File: config.mk
export PLATFORM = asap7
export DESIGN_NAME = jk_excite_driver
export DESIGN_NICKNAME = d
export VERILOG_FILES = /design/src/rtl/jk_pkg.sv /design/src/rtl/jk_bit_fifo.sv /design/src/rtl/jk_excite_driver.sv
export SDC_FILE = /design/constraint.sdc
export NUM_CORES = 1
export LEC_CHECK = 0
export ABC_AREA = 1
export BUFFER_PORTS_ARGS = -buffer_cell BUFx2_ASAP7_75t_R
export CAP_MARGIN = 20
export CORE_UTILIZATION = 25
export CORNER = BC
export CTS_CLUSTER_SIZE = 28
export DETAILED_ROUTE_END_ITERATION = 7
export PLACE_DENSITY_LB_ADDON = 0.05
export RECOVER_POWER = 25
export SLEW_MARGIN = 25
export SYNTH_ARGS = -nofsm -noshare
export SYNTH_HDL_FRONTEND = slang
export SYNTH_SLANG_ARGS = --single-unit
File: constraint.sdc
# times in ps, capacitances in fF
create_clock -name clk -period 370 [get_ports clk]
set_clock_uncertainty 5 [all_clocks]
set_input_delay 18.5 -clock clk [delete_from_list [all_inputs] [get_ports clk]]
set_output_delay 18.5 -clock clk [all_outputs]
set_load 5 [all_outputs]
File: src/rtl/jk_pkg.sv
// Shared definitions for the JK excitation driver: code constants, FSM states,
// code selection and a behavioural JK next-state helper.
package jk_pkg;

    localparam logic [1:0] JK_HOLD = 2'b00;
    localparam logic [1:0] JK_RST  = 2'b01;
    localparam logic [1:0] JK_SET  = 2'b10;
    localparam logic [1:0] JK_TGL  = 2'b11;

    typedef enum logic [1:0] {
        UNSYNC = 2'd0,
        RUN    = 2'd1,
        HALT   = 2'd2
    } jk_state_t;

    // Until the flop state is known, only explicit set/reset codes are safe.
    function automatic logic [1:0] jk_code(input logic model, input logic target,
                                           input logic toggle_mode, input logic synced);
        logic [1:0] code;
        if (!synced || ((model != target) && !toggle_mode)) begin
            code = target ? JK_SET : JK_RST;
        end else if (model != target) begin
            code = JK_TGL;
        end else begin
            code = JK_HOLD;
        end
        return code;
    endfunction

    function automatic logic jk_next(input logic q, input logic [1:0] jk);
        logic nq;
        case (jk)
            JK_RST:  nq = 1'b0;
            JK_SET:  nq = 1'b1;
            JK_TGL:  nq = ~q;
            default: nq = q;
        endcase
        return nq;
    endfunction

endpackage

File: src/rtl/jk_bit_fifo.sv
// Single-bit FIFO holding desired Q values; pointers wrap modulo DEPTH (power of 2).
module jk_bit_fifo
    import jk_pkg::*;
#(
    parameter int DEPTH = 4
) (
    input  logic                   clk,
    input  logic                   rst_n,
    input  logic                   push,
    input  logic                   din,
    input  logic                   pop,
    output logic                   dout,
    output logic                   full,
    output logic                   empty,
    output logic [$clog2(DEPTH):0] count
);

    localparam int AW = $clog2(DEPTH);
    localparam int CW = AW + 1;

    logic          mem [DEPTH];
    logic [AW-1:0] wr_ptr;
    logic [AW-1:0] rd_ptr;
    logic          do_push;
    logic          do_pop;

    assign full    = (count == CW'(DEPTH));
    assign empty   = (count == '0);
    assign do_push = push && !full;
    assign do_pop  = pop && !empty;
    assign dout    = mem[rd_ptr];

    always_ff @(posedge clk) begin
        if (do_push) begin
            mem[wr_ptr] <= din;
        end
    end

    always_ff @(posedge clk or negedge rst_n) begin
        if (!rst_n) begin
            wr_ptr <= '0;
            rd_ptr <= '0;
            count  <= '0;
        end else begin
            if (do_push) begin
                wr_ptr <= wr_ptr + AW'(1);
            end
            if (do_pop) begin
                rd_ptr <= rd_ptr + AW'(1);
            end
            if (do_push && !do_pop) begin
                count <= count + CW'(1);
            end else if (do_pop && !do_push) begin
                count <= count - CW'(1);
            end
        end
    end

endmodule

File: src/rtl/jk_excite_driver.sv
// Drives an external JK flop so its Q follows a buffered stream of desired bits,
// checking the Q feedback two edges after each issued code.
module jk_excite_driver
    import jk_pkg::*;
#(
    parameter int DEPTH       = 4,
    parameter bit TOGGLE_MODE = 1'b0,
    parameter bit HALT_ON_ERR = 1'b1
) (
    input  logic                   clk,
    input  logic                   rst_n,
    // Producer side: a bit transfers on a rising edge when in_valid && in_ready;
    // in_valid while in_ready is low is ignored and the producer must hold it.
    input  logic                   in_valid,
    input  logic                   in_bit,
    output logic                   in_ready,
    output logic [1:0]             jk,
    output logic                   jk_valid,
    input  logic                   q_fb,
    input  logic                   err_clr,
    output logic                   mismatch,
    output logic [$clog2(DEPTH):0] fifo_cnt
);

    jk_state_t state;
    jk_state_t state_nx;

    logic       fifo_dout;
    logic       fifo_full;
    logic       fifo_empty;
    logic       pop;
    logic       mis_det;
    logic [1:0] code;
    logic       model_q;
    logic       chk_valid;
    logic       chk_exp;

    jk_bit_fifo #(.DEPTH(DEPTH)) u_fifo (
        .clk   (clk),
        .rst_n (rst_n),
        .push  (in_valid),
        .din   (in_bit),
        .pop   (pop),
        .dout  (fifo_dout),
        .full  (fifo_full),
        .empty (fifo_empty),
        .count (fifo_cnt)
    );

    assign in_ready = !fifo_full;

    // A clearing cycle issues nothing, so the first code afterwards is explicit.
    always_comb begin
        state_nx = state;
        pop      = 1'b0;
        code     = JK_HOLD;
        mis_det  = chk_valid && (q_fb != chk_exp);
        if ((state != HALT) && !fifo_empty && !err_clr) begin
            pop  = 1'b1;
            code = jk_code(model_q, fifo_dout, TOGGLE_MODE, state == RUN);
        end
        if (err_clr) begin
            state_nx = UNSYNC;
        end else begin
            case (state)
                UNSYNC:  if (pop) state_nx = RUN;
                RUN:     if (mis_det && HALT_ON_ERR) state_nx = HALT;
                default: state_nx = state;
            endcase
        end
    end

    always_ff @(posedge clk or negedge rst_n) begin
        if (!rst_n) begin
            state     <= UNSYNC;
            jk        <= JK_HOLD;
            jk_valid  <= 1'b0;
            model_q   <= 1'b0;
            chk_valid <= 1'b0;
            chk_exp   <= 1'b0;
            mismatch  <= 1'b0;
        end else begin
            state    <= state_nx;
            jk       <= code;
            jk_valid <= pop;
            if (pop) begin
                model_q <= fifo_dout;
            end
            // The flop has applied the code by the next edge; q_fb is compared one edge later.
            chk_valid <= jk_valid && !err_clr;
            chk_exp   <= model_q;
            if (err_clr) begin
                mismatch <= 1'b0;
            end else if (mis_det) begin
                mismatch <= 1'b1;
            end
        end
    end

endmodule
==> results of run 1 <==
==> cell type report <==
type / instances / share of cell area, %
clock buffers: 3 / 1.11
inverters: 21 / 5.04
repair buffers: 18 / 6.68
well taps: 58 / 8.61
flip-flops and latches: 20 / 36.8
clock inverters: 1 / 0.371
tie cells: 16 / 3.56
multi-input cells: 66 / 37.8
==> Yosys cell counts, drive strengths merged <==
library cell / instances / area (um^2)
INV: 21 / 0.991
DFFASRHQN: 16 / 6.07
NAND2: 16 / 1.52
NOR2: 15 / 1.55
OAI21: 9 / 1.05
XOR2: 7 / 1.14
OA21: 5 / 0.510
AOI21: 4 / 0.467
DFFHQN: 4 / 1.17
AND2: 3 / 0.262
AO21: 2 / 0.175
AND3: 1 / 0.0875
AOI211: 1 / 0.175
FA: 1 / 0.204
NAND3: 1 / 0.160
OAI22: 1 / 0.146
TIEHI: 1 / 0.0437
==> kinds of logic (layout without fill, tap and decap cells) <==
group	Yosys count	count (layout)
AOI/OAI and AO/OA	22	22
buffers and inverters	21	43
other	1	16
adders and majority gates	1	1
xor gates and xnor gates	7	7
DFF	20	20
and+or+nand+nor	36	36
==> state kept, by name, summed over array words and instances, names as in the netlist <==
signal / count
u_fifo.wr_ptr: 2
u_fifo.mem: 4
u_fifo.count: 3
chk_exp: 1
chk_valid: 1
mismatch: 1
model_q: 1
state: 2
jk_valid: 1
jk: 2
u_fifo.rd_ptr: 2
==> worst min path at each step <==
stage	startpoint	endpoint	depth (start not counted)	slack [ps]
global route	rst_n	u_fifo.rd_ptr[1]	3	2
floorplan	rst_n	chk_exp	0	-3
CTS	rst_n	u_fifo.rd_ptr[0]	3	2
detailed placement	rst_n	u_fifo.rd_ptr[0]	1	22
global placement	rst_n	u_fifo.rd_ptr[0]	1	21
finish	rst_n	u_fifo.rd_ptr[0]	3	2
==> repair_timing <==
action	CTS	global route
gates resized for setup	0	0
endpoints found under the hold margin	21	0
hold buffers	5	0
endpoints found under the setup margin	0	0
setup buffers	0	0
==> metal layers <==
| metal | GRT usage, % | share of wire [%] | up-vias |
|---|---|---|---|
| M7 | 0 | 0 | - |
| M6 | 0 | 0 | 0 |
| M5 | 1.34 | 2.4 | 0 |
| M4 | 1.16 | 4.4 | 8 |
| M3 | 5.90 | 45 | 23 |
| M2 | 8.48 | 48 | 503 |
| M1 | - | - | 381 |
==> worst min-delay path: cells and delay by family <==
kind     cells  cell delay (ps)
buf+inv      3               50
==> power by group through the flow <==
stage	clock, mW	combinational (mW)	sequential (mW)
after floorplan	0	0.197	0.175
after global placement	0	0.226	0.179
after detailed placement	0	0.227	0.179
after CTS	0.0426	0.229	0.177
after global routing	0.0445	0.238	0.180
final	0.0411	0.227	0.176
==> out/metrics.cfg, run 1 <==
[power_and_ir_drop]
power.density_nw_per_um2 = 22600
swShare_pct = 44.7
power_frac_clock_pct = 9.3
combinationalPowerShare_pct = 51.1
power_uw = 444
p_leak_nw = 9.12
power.internal_uw = 246
ir_worst_vdd_mv = 2.45
seqPwrFrac_pct = 39.7
p_sw_uw = 199

[yosys]
synth-simple-area-share_pct = 22.7
synthCells = 108
synth_comb_area_leader = simple AND/OR/NAND/NOR gates
synth_warnings = 1
synth.distinct_cells = 22
syn-cell-area_um2 = 15.7
seq_area_frac_synth_pct = 46.1
synthAdderAreaFrac_pct = 1.30
ys_ff_latch = 20
avgSynthCellArea_um2 = 0.145
synthXorXnorAreaFrac_pct = 7.24
synth-compound-area-share_pct = 16.1

[worst_setup_path]
critPathCaptureType = register
arrival_ps = 254
crit_end = u_fifo.count[2]
cp-start-kind = register
cp_max_fo = 6
crit_cells = 8
crit_buf_inv = 1
r2r-start = u_fifo.count[1]
r2r_slack_ps = 137
crit_slowest_cell = DFFASRHQNx1
crit_chain = NAND2x2, OAI21x1, NOR2x1, FAx1, INVx1, OAI21x1, NAND2x1, XOR2x2
required_ps = 391
r2r-end = u_fifo.count[2]
path_class = register to register
crit_family = flip-flops
cp-startpoint = u_fifo.count[1]
r2r_cells = 8
slowest_delay_ps = 70
critPathMostFrequentCell = OAI21x1

[placed_design]
place_congestion = 0.502
port-buffer-count = 13
pre_cts_ws_ps = 138
place_area_um2 = 19.0
hpwl_um = 195
placed_cells = 194

[routing]
wl_um = 248
wl_m3_um = 111
num_vias = 915
route.detailed.drc = 0
dr_wl_m4_um = 11
wirelength_m2_um = 118
wire_per_inst_um = 1.22
ant_nets = 0
drtIter0Drc = 7
via_per_inst = 4.51
first_pass_iters = 2

[final_layout]
fin_area_um2 = 19.7
fillCellCount = 318
final-seq-area_um2 = 7.23
multi_input_area_um2 = 7.44
fin_cells = 203
syn_to_final_growth_pct = 25.2
layout_common_cells = BUFx2, INVx1, DFFASRHQNx1, TIEHIx1, NAND2x1
antenna_cells = 0
fin_nets = 153
layout_commonest_cell = BUFx2
drive_gt1_share_pct = 30.3
postLayoutCoreUtil_pct = 31.8

[floorplanning]
start_util_pct = 25.4
fp.dieW_um = 9.93
fp.coreArea_um2 = 61.7
dieArea_um2 = 98.5
dieHeight_um = 9.93
io_pins = 14
num_rows = 29

[timing]
tightest_slew_ps = 63.6
fmax_mhz = 4280
whs_ps = 2.08
rsz0062_at_grt = false
relSlewSlack_pct = 80.1
totalNegativeSetupSlack_ps = 0
fin_ws_ps = 137
hold_viol = 0
finalSetupViolCount = 0
period_minus_slack_ps = 233
period_share_pct = 63.1
finalMaxSlewViolations = 0

[cts]
cts_buffer_depth = 2
clk_pin_slew_ps = 29
cts_tree = done
root_buffer = BUFx2
clk_latency_ps = 35
cts_htree_levels = 1
cts_buffers = 3
clkSinkCount = 20

[global_route]
grt_pass1_wl_um = 429
grt_pass1_vias = 908
grt_usage_pct = 3.43
overflow = 0
grt_start_max_net_pins = 17

[min_path]
hold_class = primary input to asynchronous set/reset pin

[run]
maxCapViolCount = 0

[outcome]
status = finished, final reports clean

No activity file was read; power rests on OpenSTA's default activity.
==> run 2: changes to the inputs <==
==> constraint.sdc (replaced) <==
# times in ps, capacitances in fF
create_clock -name clk -period 206 [get_ports clk]
set_clock_uncertainty 5 [all_clocks]
set_input_delay 10.3 -clock clk [delete_from_list [all_inputs] [get_ports clk]]
set_output_delay 10.3 -clock clk [all_outputs]
set_load 5 [all_outputs]
==> out/metrics.cfg, run 2 (synthesized netlist as in run 1, its figures left out) <==
[routing]
first_pass_iters = 2  ; unchanged
num_vias = 957  ; +4.6%
drtIter0Drc = 16  ; +9
wl_um = 238  ; -4.0%
route.detailed.drc = 0  ; unchanged
via_per_inst = 4.47  ; -0.79%
wire_per_inst_um = 1.11  ; -9.0%
ant_nets = 0  ; unchanged

[cts]
cts.repair.resized = 0  ; unchanged
clkSinkCount = 20  ; unchanged
cts_tree = done
clk_pin_slew_ps = 26  ; -3 ps
cts_buffers = 3  ; unchanged
cts_htree_levels = 1  ; unchanged
root_buffer = BUFx2
clk_latency_ps = 35  ; about the same
cts_buffer_depth = 2  ; unchanged

[final_layout]
fillCellCount = 329  ; +3.5%
antenna_cells = 0  ; unchanged
final-seq-area_um2 = 7.23  ; unchanged
layout_commonest_cell = BUFx2
fin_area_um2 = 20.6  ; +4.7%
largest-register = u_fifo.mem
multi_input_area_um2 = 7.44  ; unchanged
fin_cells = 214  ; +5.4%
layout_common_cells = BUFx2, INVx1, DFFASRHQNx1, TIEHIx1, NAND2x1
largest_reg_flops = 4  ; unchanged
syn_to_final_growth_pct = 31.1
fin_nets = 164  ; +7.2%
reg_top3 = u_fifo.mem: 4 flops, u_fifo.count: 3 flops
drive_gt1_share_pct = 35.3  ; +4.9 points

[placed_design]
port-buffer-count = 13  ; unchanged
pre_cts_ws_ps = 7.01  ; -131 ps
place_area_um2 = 19.7  ; +3.7%
hpwl_um = 195  ; -0.15%
place_congestion = 0.502  ; unchanged
placed_cells = 202  ; +4.1%

[global_route]
grt_pass1_vias = 1002  ; +10%
overflow = 0  ; unchanged
grt_start_max_net_pins = 17  ; unchanged
grt_usage_pct = 3.42  ; -0.0073 points
grt_pass1_wl_um = 434  ; +1.2%

[timing]
finalMaxSlewViolations = 0  ; unchanged
fmax_mhz = 5050  ; +18%
period_share_pct = 96.1  ; +33 points
relSlewSlack_pct = 83.0  ; +2.9 points
rsz0062_at_grt = false
fin_ws_ps = 8.01  ; -129 ps
tightest_slew_ps = 54.3  ; -9.26 ps
period_minus_slack_ps = 198  ; -35.5 ps
finalSetupViolCount = 0  ; unchanged
hold_viol = 0  ; unchanged

[floorplanning]
fp.coreArea_um2 = 61.7  ; unchanged
dieArea_um2 = 98.5  ; unchanged
start_util_pct = 25.4  ; unchanged
num_rows = 29  ; unchanged
fp.dieW_um = 9.93  ; unchanged
io_pins = 14  ; unchanged
dieHeight_um = 9.93  ; unchanged

[power_and_ir_drop]
p_sw_uw = 361  ; +82%
p_leak_nw = 9.92  ; +8.9%
power.internal_uw = 475  ; +93%
ir_worst_vdd_mv = 4.58  ; +87%
power.density_nw_per_um2 = 40600  ; +80%
power_frac_clock_pct = 8.6  ; -0.7 points
combinationalPowerShare_pct = 56.4  ; +5.3 points
swShare_pct = 43.2  ; -1.5 points
seqPwrFrac_pct = 35.0  ; -4.7 points

[min_path]
hold_class = primary input to register
hold_start = err_clr

[worst_setup_path]
r2r-start = u_fifo.count[1]
cp-startpoint = u_fifo.count[1]
cp_max_fo = 2  ; -4
slowest_delay_ps = 52  ; -18 ps
arrival_ps = 217  ; -37 ps
path_class = register to register
required_ps = 225  ; -166 ps
critPathCaptureType = register
crit_buf_inv = 2  ; +1
critPathMostFrequentCell = OAI21x1
crit_family = flip-flops
crit_slowest_cell = DFFASRHQNx1
crit_chain = NAND2x2, BUFx3, OAI21x1, NOR2x1, FAx1, INVx1, OAI21x1, NAND2x1, XOR2x2
cp-start-kind = register

[outcome]
status = finished, final reports clean

[run]
maxCapViolCount = 0  ; unchanged

run 2: path summary, 6_finish.rpt:
| path | to | slack [ps] | cells past startpoint |
|---|---|---|---|
| max | u_fifo.count[2] | 8 | 9 |
| min | chk_valid | 2 | 4 |
| max reg2reg | u_fifo.count[2] | 8 | 9 |
| min reg2reg | chk_valid | 36 | 1 |
| max in group asynchronous | state[0] | 175 | 4 |
| min in group asynchronous | u_fifo.rd_ptr[1] | 4 | 4 |
run 2: worst reg2reg max path, stage by stage (launching register included):
cell	delay, ps
DFFASRHQNx1	52
NAND2x2	17
BUFx3	15
OAI21x1	9
NOR2x1	11
FAx1	20
INVx1	14
OAI21x1	10
NAND2x1	9
XOR2x2	24
run 2: timing repair:
item                                   4_1_cts  5_1_grt
hold buffers                                 7        0
setup buffers                                0        1
setup endpoints to repair                    0        1
endpoints found under the hold margin       24        0
run 2: power groups by stage:
stage | Clock, mW | Combinational [mW] | Sequential, mW
3_5_place_dp | 0 | 0.467 | 0.299
3_3_place_gp | 0 | 0.467 | 0.298
2_1_floorplan | 0 | 0.354 | 0.314
6_report | 0.0715 | 0.471 | 0.293
4_1_cts | 0.0752 | 0.472 | 0.294
5_1_grt | 0.0783 | 0.495 | 0.297
run 2: through the flow:
stage                     hold WS [ps]  setup TNS (ps)  power, mW  utilization (%)
after floorplan                  -11.6           -17.2      0.669                -
after detailed placement          12.4               0      0.766             31.9
after global placement            12.3               0      0.765             31.9
final                             1.57               0      0.836             33.3
after global routing             0.513               0      0.871             33.3
after CTS                        0.314               0      0.840             33.2
run 2: routing by layer:
layer | GRT usage, % | vias up | wire [um]
M2 | 7.58 | 520 | 106
M3 | 6.63 | 26 | 112
M1 | - | 403 | -
M4 | 1.32 | 8 | 13
M5 | 1.16 | 0 | 5
M7 | 0 | - | 0
M6 | 0 | 0 | 0
run 2: layout make-up:
type | instances | share of cell area (%)
timing repair buffer | 29 | 10.9
tie | 16 | 3.40
inverter | 21 | 4.82
clock inverter | 1 | 0.354
tap | 58 | 8.22
multi-input combinational | 66 | 36.1
sequential | 20 | 35.1
clock buffer | 3 | 1.06
==> run 3: changes to the inputs <==
==> constraint.sdc (replaced) <==
# times in ps, capacitances in fF
create_clock -name clk -period 206 [get_ports clk]
set_clock_uncertainty 5 [all_clocks]
set_input_delay 20.6 -clock clk [delete_from_list [all_inputs] [get_ports clk]]
set_output_delay 20.6 -clock clk [all_outputs]
set_load 5 [all_outputs]
==> out/metrics.cfg, run 3 (synthesized netlist as in run 1, its figures left out) <==
[outcome]
status = finished, final reports clean

[cts]
cts_htree_levels = 1  ; unchanged
root_buffer = BUFx2
cts.repair.resized = 0  ; unchanged
cts_buffer_depth = 2  ; unchanged
cts_buffers = 3  ; unchanged
clk_latency_ps = 35  ; about the same
clkSinkCount = 20  ; unchanged
clk_pin_slew_ps = 29  ; +3 ps
cts_tree = done

[timing]
period_share_pct = 95.9  ; -0.22 points
whs_ps = 2.42  ; +0.846 ps
relSlewSlack_pct = 82.4  ; -0.61 points
rsz0062_at_grt = false
fmax_mhz = 5060  ; +0.23%
finalSetupViolCount = 0  ; unchanged
finalMaxSlewViolations = 0  ; unchanged
hold_viol = 0  ; unchanged
period_minus_slack_ps = 198  ; -0.462 ps
fin_ws_ps = 8.47  ; +0.462 ps
totalNegativeSetupSlack_ps = 0  ; unchanged
tightest_slew_ps = 56.3  ; +1.96 ps

[routing]
wire_per_inst_um = 1.12  ; +0.94%
ant_nets = 0  ; unchanged
via_per_inst = 4.48  ; +0.21%
wl_m3_um = 110  ; -1.8%
first_pass_iters = 2  ; unchanged
route.detailed.drc = 0  ; unchanged
dr_wl_m4_um = 13  ; unchanged
num_vias = 950  ; -0.73%
wl_um = 238  ; unchanged
wirelength_m2_um = 109  ; +2.8%
drtIter0Drc = 11  ; -5

[final_layout]
fin_nets = 162  ; -1.2%
final-seq-area_um2 = 7.23  ; unchanged
syn_to_final_growth_pct = 30.2
largest-register = u_fifo.mem
largest_reg_flops = 4  ; unchanged
fillCellCount = 325  ; -1.2%
antenna_cells = 0  ; unchanged
multi_input_area_um2 = 7.44  ; unchanged
layout_commonest_cell = BUFx2
reg_top3 = u_fifo.mem: 4 flops, u_fifo.count: 3 flops
postLayoutCoreUtil_pct = 33.1  ; -0.24 points
drive_gt1_share_pct = 34.4  ; -0.84 points
layout_common_cells = BUFx2, INVx1, DFFASRHQNx1, TIEHIx1, NAND2x1

[floorplanning]
dieArea_um2 = 98.5  ; unchanged
dieHeight_um = 9.93  ; unchanged
io_pins = 14  ; unchanged
start_util_pct = 25.4  ; unchanged
fp.coreArea_um2 = 61.7  ; unchanged
num_rows = 29  ; unchanged
fp.dieW_um = 9.93  ; unchanged

[global_route]
overflow = 0  ; unchanged
grt_pass1_vias = 961  ; -4.1%
grt_pass1_wl_um = 418  ; -3.7%
grt_usage_pct = 3.30  ; -0.12 points
grt_start_max_net_pins = 17  ; unchanged

[power_and_ir_drop]
power_frac_clock_pct = 8.6  ; about the same
p_leak_nw = 9.84  ; -0.88%
combinationalPowerShare_pct = 56.3  ; about the same
seqPwrFrac_pct = 35.1  ; about the same
power.internal_uw = 474  ; -0.14%
power.density_nw_per_um2 = 40800  ; +0.46%
p_sw_uw = 360  ; -0.40%
ir_worst_vdd_mv = 4.52  ; -1.5%
swShare_pct = 43.1  ; -0.063 points

[worst_setup_path]
cp-start-kind = register
critPathCaptureType = register
arrival_ps = 216  ; about the same
cp_max_fo = 2  ; unchanged
required_ps = 225  ; about the same
r2r_cells = 9  ; unchanged
crit_end = u_fifo.count[2]
r2r-end = u_fifo.count[2]
cp-startpoint = u_fifo.count[1]
path_class = register to register
r2r_slack_ps = 8  ; about the same
r2r-start = u_fifo.count[1]

[placed_design]
place_congestion = 0.502  ; about the same
pre_cts_ws_ps = 7.09  ; +0.0841 ps
port-buffer-count = 13  ; unchanged
hpwl_um = 197  ; +1.2%

[run]
maxCapViolCount = 0  ; unchanged

[min_path]
hold_class = primary input to asynchronous set/reset pin

-- run 3: changes by cell type in the layout (fill, tap and decap cells not counted) --
| cell | change |
|---|---|
| BUFx2 | -2 |
-- run 3: stage by stage --
step / power [mW] / area, um^2 / instances
after floorplan: 0.669 / 16.4 / 123
after global placement: 0.765 / 19.7 / 202
after detailed placement: 0.765 / 19.7 / 202
after CTS: 0.839 / 20.4 / 211
after global routing: 0.868 / 20.4 / 212
final: 0.834 / 20.4 / 212
-- run 3: worst min-delay path by stage --
stage                from               end  slack, ps
floorplan           rst_n           chk_exp         -1
global placement    rst_n  u_fifo.rd_ptr[1]         23
detailed placement  rst_n  u_fifo.rd_ptr[1]         23
CTS                 rst_n  u_fifo.rd_ptr[1]          4
global route        rst_n  u_fifo.rd_ptr[1]          2
finish              rst_n  u_fifo.rd_ptr[1]          2
-- run 3: power groups by stage --
| stage | Clock (mW) | Combinational (mW) | Sequential, mW |
|---|---|---|---|
| 3_5_place_dp | 0 | 0.467 | 0.299 |
| 2_1_floorplan | 0 | 0.354 | 0.314 |
| 6_report | 0.0718 | 0.469 | 0.293 |
| 5_1_grt | 0.0786 | 0.492 | 0.297 |
| 4_1_cts | 0.0747 | 0.470 | 0.294 |
| 3_3_place_gp | 0 | 0.467 | 0.298 |
-- run 3: critical path, cell delays in order, from the launching register on --
cell and delay, ps:
DFFASRHQNx1 52, NAND2x2 17, BUFx3 15, OAI21x1 9, NOR2x1 11, FAx1 20
INVx1 14, OAI21x1 10, NAND2x1 9, XOR2x2 24
-- run 3: repair_timing --
action                                  in CTS  in global routing
setup buffers                                0                  1
endpoints found under the hold margin       21                  0
hold buffers                                 5                  0
endpoints found under the setup margin       0                  1
-- run 3: per-layer routing --
metal,GRT usage [%],part of all wire (%),up-vias
M7,0,0,-
M6,0,0,0
M5,1.04,1.7,0
M4,1.28,5.5,6
M3,6.13,46,24
M2,7.74,46,521
M1,-,-,399
-- run 3: layout make-up --
class / instances / area share, %
tie: 16 / 3.42
tap: 58 / 8.27
timing repair buffer: 27 / 10.3
inverter: 21 / 4.85
clock inverter: 1 / 0.357
clock buffer: 3 / 1.07
sequential: 20 / 35.4
multi-input combinational: 66 / 36.4
